## config.mk

```make
export PLATFORM = asap7
export DESIGN_NAME = uart_tx_ctrl
export DESIGN_NICKNAME = d
export VERILOG_FILES = /design/src/rtl/uart_tx_ctrl.sv
export SDC_FILE = /design/constraint.sdc
export NUM_CORES = 1
export LEC_CHECK = 0
export ABC_CLOCK_PERIOD_IN_PS = 400
export BUFFER_PORTS_ARGS = -buffer_cell BUFx2_ASAP7_75t_R
export CAP_MARGIN = 15
export CORE_ASPECT_RATIO = 0.75
export CORE_MARGIN = 2
export CORE_UTILIZATION = 30
export CORNER = TC
export CTS_BUF_LIST = BUFx8_ASAP7_75t_R
export DETAILED_ROUTE_END_ITERATION = 12
export PLACE_DENSITY = 0.48
export SLEW_MARGIN = 10
export SYNTH_ARGS = -nofsm -noshare
export SYNTH_HDL_FRONTEND = slang
export SYNTH_SLANG_ARGS = --single-unit
```

## constraint.sdc

```tcl
# times in ps, capacitances in fF
create_clock -name clk -period 400 [get_ports clk]
set_clock_uncertainty 10 [all_clocks]
set_input_delay 60 -clock clk [delete_from_list [all_inputs] [get_ports clk]]
set_output_delay 60 -clock clk [all_outputs]
set_load 1 [all_outputs]
```

## src/rtl/uart_tx_ctrl.sv

```systemverilog
// uart_tx_ctrl: memory-mapped UART transmitter, TX FIFO + 8N1 serialiser.
// Define UART_TX_PARITY_EN to build 8E1 frames (even parity bit).
module uart_tx_ctrl #(
  parameter int          FIFO_DEPTH  = 8,
  parameter logic [15:0] DEFAULT_DIV = 16'd867,
  parameter int          XLEN        = 32
) (
  input  logic            clk,
  input  logic            rst_n,
  input  logic            uart_en,
  input  logic [XLEN-1:0] uart_addr,
  input  logic            mem_wr_en,
  input  logic            mem_rd_en,
  input  logic [XLEN-1:0] uart_tx_data,
  output logic [XLEN-1:0] uart_rd_data,
  output logic            uart_tx,
  output logic            tx_irq
);

  localparam int PW = $clog2(FIFO_DEPTH);
  localparam int CW = PW + 1;

`ifdef UART_TX_PARITY_EN
  localparam logic PAR_EN = 1'b1;
`else
  localparam logic PAR_EN = 1'b0;
`endif

  typedef enum logic [2:0] {
    S_IDLE,
    S_START,
    S_DATA,
`ifdef UART_TX_PARITY_EN
    S_PAR,
`endif
    S_STOP
  } state_t;

  state_t r_state, w_next;

  logic [7:0]      r_mem [FIFO_DEPTH];
  logic [PW-1:0]   r_wp, r_rp;
  logic [CW-1:0]   r_count, w_cnt_next;
  logic            r_ovf;
  logic [15:0]     r_div, r_baud;
  logic [7:0]      r_shift;
  logic [2:0]      r_idx;
  logic            r_tx, r_irq;
  logic [XLEN-1:0] r_rd, w_rdata;

  logic       w_wr, w_rd, w_push, w_push_ok, w_pop;
  logic       w_full, w_empty, w_busy, w_tick, w_tx;
  logic [1:0] w_off;
  logic [3:0] w_cnt4;
  logic [8:0] w_stat;
  logic       w_unused;

  assign w_off     = uart_addr[3:2];
  assign w_wr      = uart_en & mem_wr_en;
  assign w_rd      = uart_en & mem_rd_en;
  assign w_full    = (r_count == CW'(FIFO_DEPTH));
  assign w_empty   = (r_count == '0);
  assign w_push    = w_wr & (w_off == 2'd0);
  assign w_push_ok = w_push & ~w_full;
  assign w_busy    = (r_state != S_IDLE);
  assign w_tick    = (r_baud >= r_div);
  assign w_cnt4    = 4'(r_count);
  assign w_stat    = {PAR_EN, w_cnt4, r_ovf, w_busy, w_empty, w_full};
  assign w_unused  = ^{uart_addr[XLEN-1:4], uart_addr[1:0],
                       uart_tx_data[XLEN-1:16]};

  assign uart_rd_data = r_rd;
  assign uart_tx      = r_tx;
  assign tx_irq       = r_irq;

  always_comb begin
    w_next = r_state;
    w_pop  = 1'b0;
    w_tx   = 1'b1;
    case (r_state)
      S_IDLE: begin
        if (!w_empty) begin
          w_pop  = 1'b1;
          w_next = S_START;
        end
      end
      S_START: begin
        w_tx = 1'b0;
        if (w_tick) w_next = S_DATA;
      end
      S_DATA: begin
        w_tx = r_shift[r_idx];
        if (w_tick && r_idx == 3'd7) begin
`ifdef UART_TX_PARITY_EN
          w_next = S_PAR;
`else
          w_next = S_STOP;
`endif
        end
      end
`ifdef UART_TX_PARITY_EN
      S_PAR: begin
        w_tx = ^r_shift;
        if (w_tick) w_next = S_STOP;
      end
`endif
      S_STOP: begin
        if (w_tick) w_next = S_IDLE;
      end
      default: w_next = S_IDLE;
    endcase
  end

  always_comb begin
    w_cnt_next = r_count;
    if (w_push_ok && !w_pop)
      w_cnt_next = r_count + CW'(1);
    else if (!w_push_ok && w_pop)
      w_cnt_next = r_count - CW'(1);
  end

  always_comb begin
    w_rdata = '0;
    unique case (w_off)
      2'd0: w_rdata = '0;
      2'd1: w_rdata = XLEN'(w_stat);
      2'd2: w_rdata = XLEN'(r_div);
      2'd3: w_rdata = '0;
    endcase
  end

  always_ff @(posedge clk) begin
    if (w_push_ok) r_mem[r_wp] <= uart_tx_data[7:0];
  end

  always_ff @(posedge clk or negedge rst_n) begin
    if (!rst_n) begin
      r_state <= S_IDLE;
      r_wp    <= '0;
      r_rp    <= '0;
      r_count <= '0;
      r_ovf   <= 1'b0;
      r_div   <= DEFAULT_DIV;
      r_baud  <= '0;
      r_shift <= '0;
      r_idx   <= '0;
      r_tx    <= 1'b1;
      r_irq   <= 1'b1;
      r_rd    <= '0;
    end else begin
      r_state <= w_next;
      r_count <= w_cnt_next;
      r_tx    <= w_tx;
      r_irq   <= (w_cnt_next == '0) && (w_next == S_IDLE);
      if (w_push_ok) r_wp <= r_wp + PW'(1);
      if (w_wr && w_off == 2'd1)
        r_ovf <= 1'b0;
      else if (w_push && w_full)
        r_ovf <= 1'b1;
      if (w_wr && w_off == 2'd2) r_div <= uart_tx_data[15:0];
      if (w_rd) r_rd <= w_rdata;
      if (w_pop) begin
        r_rp    <= r_rp + PW'(1);
        r_shift <= r_mem[r_rp];
        r_baud  <= '0;
        r_idx   <= '0;
      end else if (w_busy) begin
        // live divisor compare: a lowered divisor ends the bit next clock
        r_baud <= w_tick ? 16'd0 : r_baud + 16'd1;
        if (r_state == S_DATA && w_tick) r_idx <= r_idx + 3'd1;
      end
    end
  end

endmodule

```

* After elaboration in Yosys (flattened, before gate mapping)
Memories as Yosys holds them, arrays and structs flattened. A register that Yosys moved wholly into a read port is not among the register bits.
Index checks and enable logic that the tools add are counted.
** Cells by class
- Div/mod/pow operators :: 0
- Bitwise operators :: 5
- Equal/unequal tests :: 8
- Mux-type cells :: 23
- Magnitude comparators :: 2
- Add/sub/neg operators :: 6
- Reduce and logical (&&, ||, !) cells :: 22
- Multiply operators :: 0
- Shift-type cells :: 0
** Operator list (count)
- 32-bit one-hot mux with 3 select lines :: 1
- 16-bit two-way mux :: 3
- 3-bit two-way mux :: 7
- 16-bit by 1-bit adder with 16-bit output (second input constant) :: 1
- 16-bit greater-or-equal comparator :: 1
- 3-bit one-hot mux with 4 select lines :: 1
- 3-bit by 1-bit adder with 3-bit output (second input constant) :: 3
- 1-bit logical AND :: 8
- 4-bit logical NOT :: 2
- 4-bit two-way mux :: 2
- 1-bit two-way mux :: 7
- 3-bit by 2-bit == test with 1-bit output (second input constant) :: 2
- 3-bit logical NOT :: 2
- 2-bit nonzero test :: 3
- 4-bit by 1-bit adder with 4-bit output (second input constant) :: 1
- 1-bit AND :: 4
- 2-bit == test (second input constant) :: 2
- 4-bit == test (second input constant) :: 1
- 3-bit by 4-bit < comparator with 1-bit output (second input constant) :: 1
- 4-bit by 1-bit subtractor with 4-bit output (second input constant) :: 1
- 1-bit binary-select mux with 3-bit select :: 1
- 3-bit by 1-bit == test with 1-bit output (second input constant) :: 1
- 3-bit == test (second input constant) :: 1
- 1-bit logical NOT :: 3
- 7 further kinds :: 7
** Word-level totals
- Bits in latches :: 0
- RAM bits :: 64
- ROM bits :: 0
- Register bits :: 83
- Memories :: 1
- Logic and storage cells :: 78
** Memories
- r_mem :: words 8, width 8, rd ports 1, clocked after memory_dff 1, wr ports 1, RTL line 41 : logic [7:0] r_mem [FIFO_DEPTH];

* Depth between registers and ports, before layout
Gate-level depths: netlist of the first run.
- Depth after elaboration :: 9
- Gate-level depth with buffers :: 11
- Depth with buffers taken out :: 7

* Least setup slack after synthesis of the first run
Ideal clock, no wire load.
- Path type :: flip-flop to flip-flop
- Start point :: reg r_baud[3]
- End point :: reg r_baud[14]
- Path slack :: 12.8 ps
- Path buffers :: 0
- Setup time :: 28.0 ps
- Clock period less this slack :: 387.2 ps
- Data required time :: 362.0 ps
- Data arrival time :: 349.2 ps
- Stages on the path, launching flop included :: 8
- Path through :: DFFASRHQNx1 OR4x2 OR5x1 OR4x2 OR2x2 OR3x1 OR4x1 OAI21x1
** On the way
- Longest elaborated chain between the ends :: 4
- Elaborated cells on any way between the ends :: 5
** RTL lines
- start: declaration :: RTL line 45 : logic [15:0] r_div, r_baud;
- start signal: assignment :: RTL line 169 : r_baud <= w_tick ? 16'd0 : r_baud + 16'd1;
- 16-bit by 1-bit adder with 16-bit output or 16-bit greater-or-equal comparator (tied branches) :: RTL line 169, 66
- 16-bit two-way mux (*) :: RTL line 169
- 16-bit two-way mux (*) :: RTL line 167 : end else if (w_busy) begin
- 16-bit two-way mux (*) :: RTL line 162 : if (w_pop) begin
Every way passes the cells marked *; elsewhere a longest branch is shown, timed or not. The select of a mux whose other input is x is not followed.
A chain may end at the register's enable or synchronous reset.

* Worst setup path after layout of the first run
- Start point :: reg r_baud[2]
- End point :: reg r_baud[15]
The elaborated chain is that of the path after synthesis.

==> results of run 1 <==
==> Yosys cell counts <==
library cell / instances / area [µm²]
NAND3x1: 2 / 0.3208
AND4x1: 4 / 0.4082
XNOR2x2: 9 / 1.443
AND2x2: 23 / 2.012
OR4x1: 3 / 0.3062
AO21x1: 66 / 5.774
INVx1: 94 / 4.112
OR3x1: 28 / 2.449
AOI22x1: 3 / 0.4374
OA211x2: 50 / 5.832
NOR2x1: 33 / 2.887
AND5x1: 1 / 0.1166
TIEHIx1: 1 / 0.04374
DFFASRHQNx1: 74 / 28.05
OA22x2: 2 / 0.2916
AO22x2: 1 / 0.1458
OR2x2: 8 / 0.6998
AOI21x1: 11 / 1.283
AND3x1: 15 / 1.312
BUFx2: 63 / 4.593
MAJx2: 1 / 0.1312
TIELOx1: 1 / 0.04374
AO22x1: 5 / 0.6561
AOI221x1: 1 / 0.2041
NOR3x1: 2 / 0.3208
OR5x1: 2 / 0.2333
OAI21x1: 16 / 1.866
BUFx3: 3 / 0.2624
AO32x1: 3 / 0.3499
XOR2x2: 1 / 0.1604
NAND2x1: 89 / 7.786
AO221x2: 1 / 0.1604
OR4x2: 3 / 0.3499
DFFHQNx1: 64 / 18.66
AO222x2: 1 / 0.1750
OA21x2: 62 / 6.328
OAI22x1: 9 / 1.312
OA222x2: 2 / 0.3499
==> area by class of cell <==
cell class,count,area (µm²),area share (%)
flip-flops and latches,138,46.71,40.96
multi-input cells,457,46.10,40.42
repair buffers,67,5.336,4.679
inverters,94,4.112,3.605
tie cells,90,3.937,3.452
clock buffers,22,3.849,3.375
well taps,116,3.383,2.966
clock inverters,10,0.6124,0.5369
==> worst paths after layout <==
kind / from / to / slack [ps] / depth (start not counted)
hold / removal: uart_tx_data[11] / r_div[11] / 5 / 2
setup / recovery: r_baud[2] / r_baud[15] / 12 / 8
hold reg to reg: r_shift[7] / r_shift[7] / 47 / 1
min in group asynchronous: rst_n / r_ovf / 9 / 1
max in group asynchronous: rst_n / r_rp[2] / 265 / 2
setup reg to reg: r_baud[2] / r_baud[15] / 12 / 8
==> registers in the layout (all words and copies together), names as in the netlist <==
signal / count
r_div: 16
r_shift: 8
r_rp: 3
tx_irq: 1
r_idx: 3
uart_rd_data: 16
r_ovf: 1
r_state: 2
r_wp: 3
r_count: 4
r_mem: 64
r_baud: 16
uart_tx: 1
==> report_power, final <==
part	internal, mW	total, mW	leakage [nW]	switching [mW]
clock network	0.192	0.348	5.82	0.156
logic	0.322	0.580	56.0	0.258
registers	0.590	0.706	26.3	0.116
==> through the flow <==
step                power (mW)  cell area, µm²
floorplan                1.208           105.7
global placement         1.296           109.6
detailed placement       1.297           109.6
CTS                      1.642           114.0
global route             1.696           114.0
finish                   1.633           114.0
==> critical path: cells and delay by family (launching register included) <==
kind	cells	cell delay [ps]
buffers and inverters	1	23
AOI/OAI and AO/OA	1	23
and+or+nand+nor	6	246
DFF	1	64
==> logic make-up (layout without fill, tap and decap cells) <==
family	count (synthesis)	count (layout)	synth area share, %
AO/OA/AOI/OAI	233	233	24.70
XOR/XNOR	10	10	1.574
adder cells (fa/ha/maj)	1	1	0.1288
buffers and inverters	160	193	8.802
flip-flops	138	138	45.86
other	2	90	0.08587
AND/OR/NAND/NOR	213	213	18.85
==> layer usage <==
| metal | share of wire, % | track usage, % | routed length [µm] | up-vias |
|---|---|---|---|---|
| M1 | - | - | - | 2645 |
| M2 | 53 | 15.07 | 1160 | 3874 |
| M3 | 38 | 7.772 | 834 | 252 |
| M4 | 6.0 | 1.627 | 131 | 65 |
| M5 | 3.3 | 1.839 | 73 | 2 |
| M6 | 0 | 0 | 0 | 0 |
| M7 | 0 | 0 | 0 | - |
==> impl_metrics.csv, run 1 <==
group,metric,value,unit
global_route,grt_pass1_wl,3352,µm
finish,finish.utilization,34.32,%
timing,period_minus_slack,387.7,ps
global_route,grt-ovfl-total,0,
finish,stdcell_count,994,
power_and_ir_drop,ir_drop,4.295,mV
clocking,cts_resized,0,
clocking,postCtsSetupBuffers,0,
placed_design,gp_congestion,0.5535,
critical_path,critical-path-max-stage-delay,64,ps
die,fp-row-count,58,
critical_path,cp-end-kind,"flop",
die,fp.dieW,25.28,µm
finish,antenna_cells,0,
clocking,clock_latency,64,ps
placed_design,place_inst,962,
clocking,cts_buffers,17,
critical_path,worst_path_max_delay_cell,"DFFASRHQNx1",
synthesis,ys_seq_area_share,45.86,%
die,die_y,19.96,µm
die,core,332.3,µm²
critical_path,cpMostUsedCell,"OR4x2",
critical_path,crit_arrival,423,ps
finish,area_delta_synth_final,11.95,%
timing,fmax,2.579,GHz
critical_path,crit_path_cell_trace,"OR4x2, OR5x1, OR4x2, OR2x2, OR3x1, BUFx3, NOR2x1, AO22x2",
finish,mostFrequentLayoutCells,"98 x INVx1, 89 x NAND2x1, 74 x DFFASRHQNx1, 74 x TIEHIx1, 66 x AO21x1",
critical_path,critPathRequiredTime,436,ps
finish,nets,934,
clocking,cts.path.max_buffers,2,
synthesis,synth_area,101.9,µm²
finish,final_layout_size_suffix_gt1_share,29.50,%
routing,drt_iter0_drc,197,
timing,timing.final.ws_setup,12.31,ps
critical_path,crit_fanout,6,
global_route,grt_max_degree,53,
clocking,cts_tree,"done",
power_and_ir_drop,power-per-cell-area,14320,mW/mm²
timing,hold_slack,5.245,ps
clocking,htreeDepth,4,
die,io_pins,103,
global_route,grt_pass1_vias,5891,
critical_path,worstSetupStartpointType,"flop",
timing,tightestPinTransition,173.1,ps
clocking,clockRootBuffer,"BUFx8",
synthesis,yosys_warnings,1,
routing,drc,0,
timing,setup_viol,0,
global_route,gr-usage-all-layers,5.277,%
timing,slew_viol_final,0,
worst_hold_path,holdCritPathClass,"input pin to flop",
timing,period_share,96.92,%
clocking,cts.sink_count,138,
power_and_ir_drop,cellLeakagePower,88.14,nW
routing,vias,6838,
placed_design,dp_hpwl,1575,µm
timing,tns,0,ps
clocking,cts_hold_buf,0,
routing,routed_wl,2199,µm
timing,rsz0062_at_grt,"false",
routing,drt-wirelength-per-cell,2.212,µm
status,status,"complete, no violations",
routing,dr.pass1.iters,4,
synthesis,ys_ff_latch,138,
timing,hold_viol_final,0,
critical_path,critPathKind,"flop to flop",
routing,postRouteAntennaNets,0,
timing,relSlewSlack,45.90,%
synthesis,syn_avg_cell_area,0.1346,µm²
placed_design,dp_worst_setup_slack,12.16,ps
die,die_area,504.5,µm²
synthesis,netlist_instances,757,
finish,final_common_cell,"INVx1",
synthesis,synthDistinctLibCells,38,
clocking,clk_pin_slew,16,ps
placed_design,io_buffers,40,
finish,fill_cells,1649,
routing,via_per_inst,6.879,
run,maxCapViolations,0,
die,initial_core_util,30.65,%
Note: power is estimated with default switching activity, not from simulation.
==> run 2: changes to the inputs <==
--- a/config.mk
+++ b/config.mk
@@ -10,11 +10,12 @@
 export CAP_MARGIN = 15
 export CORE_ASPECT_RATIO = 0.75
 export CORE_MARGIN = 2
-export CORE_UTILIZATION = 30
+export CORE_UTILIZATION = 39
 export CORNER = TC
 export CTS_BUF_LIST = BUFx8_ASAP7_75t_R
 export DETAILED_ROUTE_END_ITERATION = 12
-export PLACE_DENSITY = 0.48
+export MAX_ROUTING_LAYER = M5
+export PLACE_DENSITY = 0.59
 export SLEW_MARGIN = 10
 export SYNTH_ARGS = -nofsm -noshare
 export SYNTH_HDL_FRONTEND = slang
==> impl_metrics.csv, run 2 (same netlist as run 1, synthesis figures left out) <==
group,metric,value,unit
timing,rsz0062_at_grt,"false",
clocking,cts.sink_count,138,
worst_hold_path,hold_depth,2,
clocking,clockRootBuffer,"BUFx8",
power_and_ir_drop,ir_drop,4.354,mV
finish,area_delta_synth_final,11.74,%
worst_hold_path,holdCritPathClass,"input pin to flop",
routing,postRouteAntennaNets,0,
critical_path,worstSetupStartpointType,"flop",
clocking,cts_tree,"done",
clocking,cts_resized,0,
clocking,htreeDepth,4,
timing,period_share,96.74,%
timing,period_minus_slack,387.0,ps
power_and_ir_drop,p_comb_share,35.9,%
routing,drt_iter0_drc,241,
timing,tns,0,ps
critical_path,ff2ff_path_depth,8,
clocking,clk_pin_slew,17,ps
routing,drt-wirelength-per-cell,2.081,µm
routing,routed_wl,2046,µm
power_and_ir_drop,power_switching,541.2,µW
die,initial_core_util,39.83,%
finish,nets,937,
routing,drc,0,
critical_path,crit_fanout,6,
power_and_ir_drop,clockPowerShare,20.7,%
power_and_ir_drop,power_frac_seq,43.4,%
timing,hold_viol_final,0,
die,io_pins,103,
global_route,gr-usage-all-layers,8.085,%
placed_design,dp_hpwl,1450,µm
finish,antenna_cells,0,
power_and_ir_drop,cellLeakagePower,88.23,nW
global_route,grt_max_degree,35,
worst_hold_path,hp-start,"uart_tx_data[10]",
routing,vias,6783,
status,status,"complete, no violations",
critical_path,crit_path_cell_trace,"OR4x2, OR5x1, OR4x2, OR2x2, OR3x1, BUFx3, NOR2x1, AO22x2",
timing,relSlewSlack,45.41,%
critical_path,critPathRequiredTime,435,ps
clocking,cts_hold_buf,0,
timing,slew_viol_final,0,
global_route,grt_pass1_wl,3215,µm
power_and_ir_drop,power-per-cell-area,14180,mW/mm²
die,die_y,18.00,µm
power_and_ir_drop,switching_share,33.52,%
die,fp.dieW,22.66,µm
run,maxCapViolations,0,
critical_path,critical-path-max-stage-delay,66,ps
placed_design,dpl_cell_area,109.4,µm²
finish,final_common_cell,"INVx1",
critical_path,cpMostUsedCell,"OR4x2",
die,fp-row-count,51,
finish,fin_area,113.8,µm²
global_route,grt_pass1_vias,5885,
finish,mostFrequentLayoutCells,"95 x INVx1, 89 x NAND2x1, 74 x DFFASRHQNx1, 74 x TIEHIx1, 66 x AO21x1",
critical_path,r2r_start,"r_baud[2]",
critical_path,reg2reg_setup_slack,13,ps
finish,finish.utilization,44.50,%
clocking,postCtsSetupBuffers,0,
clocking,clock_latency,65,ps
timing,fmax,2.584,GHz
placed_design,io_buffers,40,
timing,setup_viol,0,
finish,final_layout_size_suffix_gt1_share,30.08,%
finish,regMostFlops,"r_mem",
timing,tightestPinTransition,174.7,ps
die,core,255.8,µm²
worst_hold_path,min_to,"r_div[10]",
die,die_area,407.8,µm²
critical_path,crit_arrival,422,ps
routing,dr.pass1.iters,4,
placed_design,gp_congestion,0.6053,
clocking,cts.path.max_buffers,2,
critical_path,cp-end-kind,"flop",
finish,largest_reg_flops,64,
power_and_ir_drop,finalPower,1.614,mW
timing,hold_slack,4.789,ps
routing,via_per_inst,6.900,
critical_path,critPathKind,"flop to flop",
clocking,cts_buffers,17,
power_and_ir_drop,p_int,1.073,mW
critical_path,rr_endpoint,"r_baud[15]",
global_route,grt-ovfl-total,0,
critical_path,worst_path_max_delay_cell,"DFFASRHQNx1",
## run 2: changes by cell type in the layout (fill, tap and decap cells not counted)
cell	delta
INVx3	+2
INVx6	+2
BUFx3	+4
INVx4	+1
BUFx8	-5
INVx1	-3
INVx5	+2
CKINVDCx5p33	+1
BUFx6f	-1
## run 2: stage by stage
| stage | instances | worst slack (ps) |
|---|---|---|
| floorplan | 845 | 12.79 |
| global placement | 951 | 18.15 |
| detailed placement | 951 | 16.27 |
| CTS | 983 | 14.36 |
| global route | 983 | 6.328 |
| finish | 983 | 13.03 |
## run 2: worst max path at each step
stage               slack, ps  depth (start not counted)         end  startpoint
floorplan                  13                          7  r_baud[14]   r_baud[3]
CTS                        14                          8  r_baud[15]   r_baud[2]
global route                6                          8  r_baud[15]   r_baud[2]
global placement           18                          7  r_baud[14]   r_baud[2]
finish                     13                          8  r_baud[15]   r_baud[2]
detailed placement         16                          7  r_baud[14]   r_baud[2]
## run 2: final cells by class
class	instances	area [µm²]
clock buffers	17	2.974
clock inverters	15	1.473
fillers	1331	142.0
inverters	94	4.112
multi-input cells	457	46.10
flip-flops and latches	138	46.71
well taps	102	2.974
tie cells	90	3.937
repair buffers	70	5.540
## run 2: critical path, delay by kind of cell, from the launching register on
family                 cells  cell delay (ps)
flip-flops                 1               66
buffers and inverters      1               23
AO/OA/AOI/OAI              1               23
AND/OR/NAND/NOR            6              245
## run 2: metal layers
metal	track usage [%]	up-vias	wire length [µm]	part of all wire, %
M1	-	2651	-	-
M2	16.74	3780	974	48
M3	9.966	293	855	42
M4	1.848	59	139	6.8
M5	2.185	0	76	3.7
M6	-	0	0	0
M7	-	-	0	0
## run 2: power groups by stage
stage	Clock [mW]	Sequential (mW)	Combinational (mW)
6_report	0.334	0.701	0.580
2_1_floorplan	0	0.700	0.508
4_1_cts	0.338	0.702	0.580
3_3_place_gp	0	0.713	0.576
5_1_grt	0.352	0.710	0.612
3_5_place_dp	0	0.712	0.579
==> run 3: changes to the inputs <==
--- a/config.mk
+++ b/config.mk
@@ -16,6 +16,7 @@
 export DETAILED_ROUTE_END_ITERATION = 12
 export MAX_ROUTING_LAYER = M5
 export PLACE_DENSITY = 0.59
+export RECOVER_POWER = 100
 export SLEW_MARGIN = 10
 export SYNTH_ARGS = -nofsm -noshare
 export SYNTH_HDL_FRONTEND = slang
==> impl_metrics.csv, run 3 (same netlist as run 1, synthesis figures left out) <==
group,metric,value,unit
finish,regMostFlops,"r_mem",
timing,rsz0062_at_grt,"false",
clocking,postCtsSetupBuffers,0,
timing,period_minus_slack,389.4,ps
finish,nets,937,
critical_path,critPathKind,"flop to flop",
critical_path,ff2ff_path_depth,8,
clocking,cts_resized,0,
critical_path,cp-end-kind,"flop",
timing,slew_viol_final,0,
critical_path,r2r_start,"r_baud[2]",
die,die_y,18.00,µm
timing,period_share,97.35,%
finish,area_delta_synth_final,11.48,%
finish,mostFrequentLayoutCells,"95 x INVx1, 89 x NAND2x1, 74 x DFFASRHQNx1, 74 x TIEHIx1, 66 x AO21x1",
clocking,clk_pin_slew,17,ps
timing,setup_viol,0,
run,maxCapViolations,0,
finish,final_layout_size_suffix_gt1_share,30.08,%
timing,relSlewSlack,46.04,%
global_route,gr-usage-all-layers,8.085,%
power_and_ir_drop,switching_share,33.60,%
timing,hold_viol_final,0,
critical_path,crit_arrival,425,ps
finish,fin_area,113.6,µm²
worst_hold_path,hold_depth,2,
timing,tns,0,ps
clocking,cts_tree,"done",
placed_design,dpl_cell_area,109.4,µm²
clocking,cts_buffers,17,
power_and_ir_drop,p_int,1.070,mW
clocking,cts_hold_buf,0,
critical_path,cpMostUsedCell,"OR4x2",
critical_path,worst_path_max_delay_cell,"DFFASRHQNx1",
critical_path,reg2reg_setup_slack,11,ps
power_and_ir_drop,p_comb_share,35.8,%
die,die_area,407.8,µm²
routing,drc,0,
routing,via_per_inst,6.956,
critical_path,cp_top_family,"simple AND/OR/NAND/NOR gates",
worst_hold_path,holdCritPathClass,"input pin to flop",
routing,routed_wl,2047,µm
power_and_ir_drop,clockPowerShare,20.8,%
global_route,grt_pass1_vias,5885,
critical_path,startpoint,"r_baud[2]",
routing,drt-wirelength-per-cell,2.082,µm
timing,hold_slack,4.811,ps
die,io_pins,103,
global_route,grt_pass1_wl,3215,µm
clocking,htreeDepth,4,
critical_path,cp_num_buf_inv,1,
die,fp.dieW,22.66,µm
clocking,cts.path.max_buffers,2,
worst_hold_path,hp-start,"uart_tx_data[10]",
die,initial_core_util,39.83,%
clocking,clockRootBuffer,"BUFx8",
critical_path,crit_fanout,6,
placed_design,gp_congestion,0.6053,
clocking,clock_latency,65,ps
routing,drt_iter0_drc,252,
power_and_ir_drop,power_frac_seq,43.5,%
critical_path,rr_endpoint,"r_baud[15]",
die,fp-row-count,51,
power_and_ir_drop,ir_drop,4.464,mV
critical_path,critPathRequiredTime,435,ps
routing,vias,6838,
status,status,"complete, no violations",
global_route,grt-ovfl-total,0,
timing,fmax,2.568,GHz
critical_path,worstSetupStartpointType,"flop",
placed_design,io_buffers,40,
die,core,255.8,µm²
power_and_ir_drop,power-per-cell-area,14190,mW/mm²
timing,tightestPinTransition,172.7,ps
finish,largest_reg_flops,64,
routing,postRouteAntennaNets,0,
routing,dr.pass1.iters,4,
worst_hold_path,min_to,"r_div[10]",
placed_design,dp_hpwl,1450,µm
power_and_ir_drop,cellLeakagePower,87.26,nW
clocking,cts.sink_count,138,
critical_path,crit_path_cell_trace,"OR4x2, OR5x1, OR4x2, OR2x2, OR3x1, BUFx2, NOR2x1, AO22x2",
global_route,grt_max_degree,35,
finish,antenna_cells,0,
power_and_ir_drop,power_switching,541.5,µW
finish,final_common_cell,"INVx1",
critical_path,critical-path-max-stage-delay,66,ps
## run 3: changes by cell type in the layout (fill, tap and decap cells not counted)
cell,change
BUFx3,-18
BUFx2,+18
## run 3: worst max-delay path by stage
stage / endpoint / cells past startpoint
final: r_baud[15] / 8
after global placement: r_baud[14] / 7
after CTS: r_baud[15] / 8
after detailed placement: r_baud[14] / 7
after floorplan: r_baud[14] / 7
after global routing: r_baud[15] / 8
## run 3: metal layers
layer | track usage [%] | wire length, µm | part of all wire (%) | vias to the layer above
M2 | 16.74 | 972 | 47 | 3848
M4 | 1.848 | 138 | 6.7 | 59
M5 | 2.185 | 76 | 3.7 | 0
M6 | - | 0 | 0 | 0
M3 | 9.966 | 860 | 42 | 280
M7 | - | 0 | 0 | -
M1 | - | - | - | 2651
## run 3: cell type report
cell class | instances | area [µm²]
fill | 1331 | 142.2
sequential | 138 | 46.71
multi-input combinational | 457 | 46.10
timing repair buffer | 70 | 5.278
inverter | 94 | 4.112
tie | 90 | 3.937
clock buffer | 17 | 2.974
tap | 102 | 2.974
clock inverter | 15 | 1.473
## run 3: worst reg2reg max path: stages, from the launching register on
cell and delay [ps]:
DFFASRHQNx1 66, OR4x2 58, OR5x1 57, OR4x2 54
OR2x2 32, OR3x1 35, BUFx2 25, NOR2x1 10
AO22x2 23
## run 3: through the flow
stage / instances / utilization (%) / setup WS (ps) / total power, mW
final: 983 / 44.40 / 10.59 / 1.612
after global routing: 983 / 44.40 / 3.424 / 1.672
after CTS: 983 / 44.50 / 14.36 / 1.620
after detailed placement: 951 / 42.76 / 16.27 / 1.291
after global placement: 951 / 42.76 / 18.15 / 1.289
after floorplan: 845 / - / 12.79 / 1.208
## run 3: power by group through the flow
stage                     Combinational [mW]  Clock, mW  Sequential (mW)
after floorplan                        0.508          0            0.700
after global placement                 0.576          0            0.713
after detailed placement               0.579          0            0.712
after CTS                              0.580      0.338            0.702
after global routing                   0.609      0.352            0.710
final                                  0.576      0.334            0.701
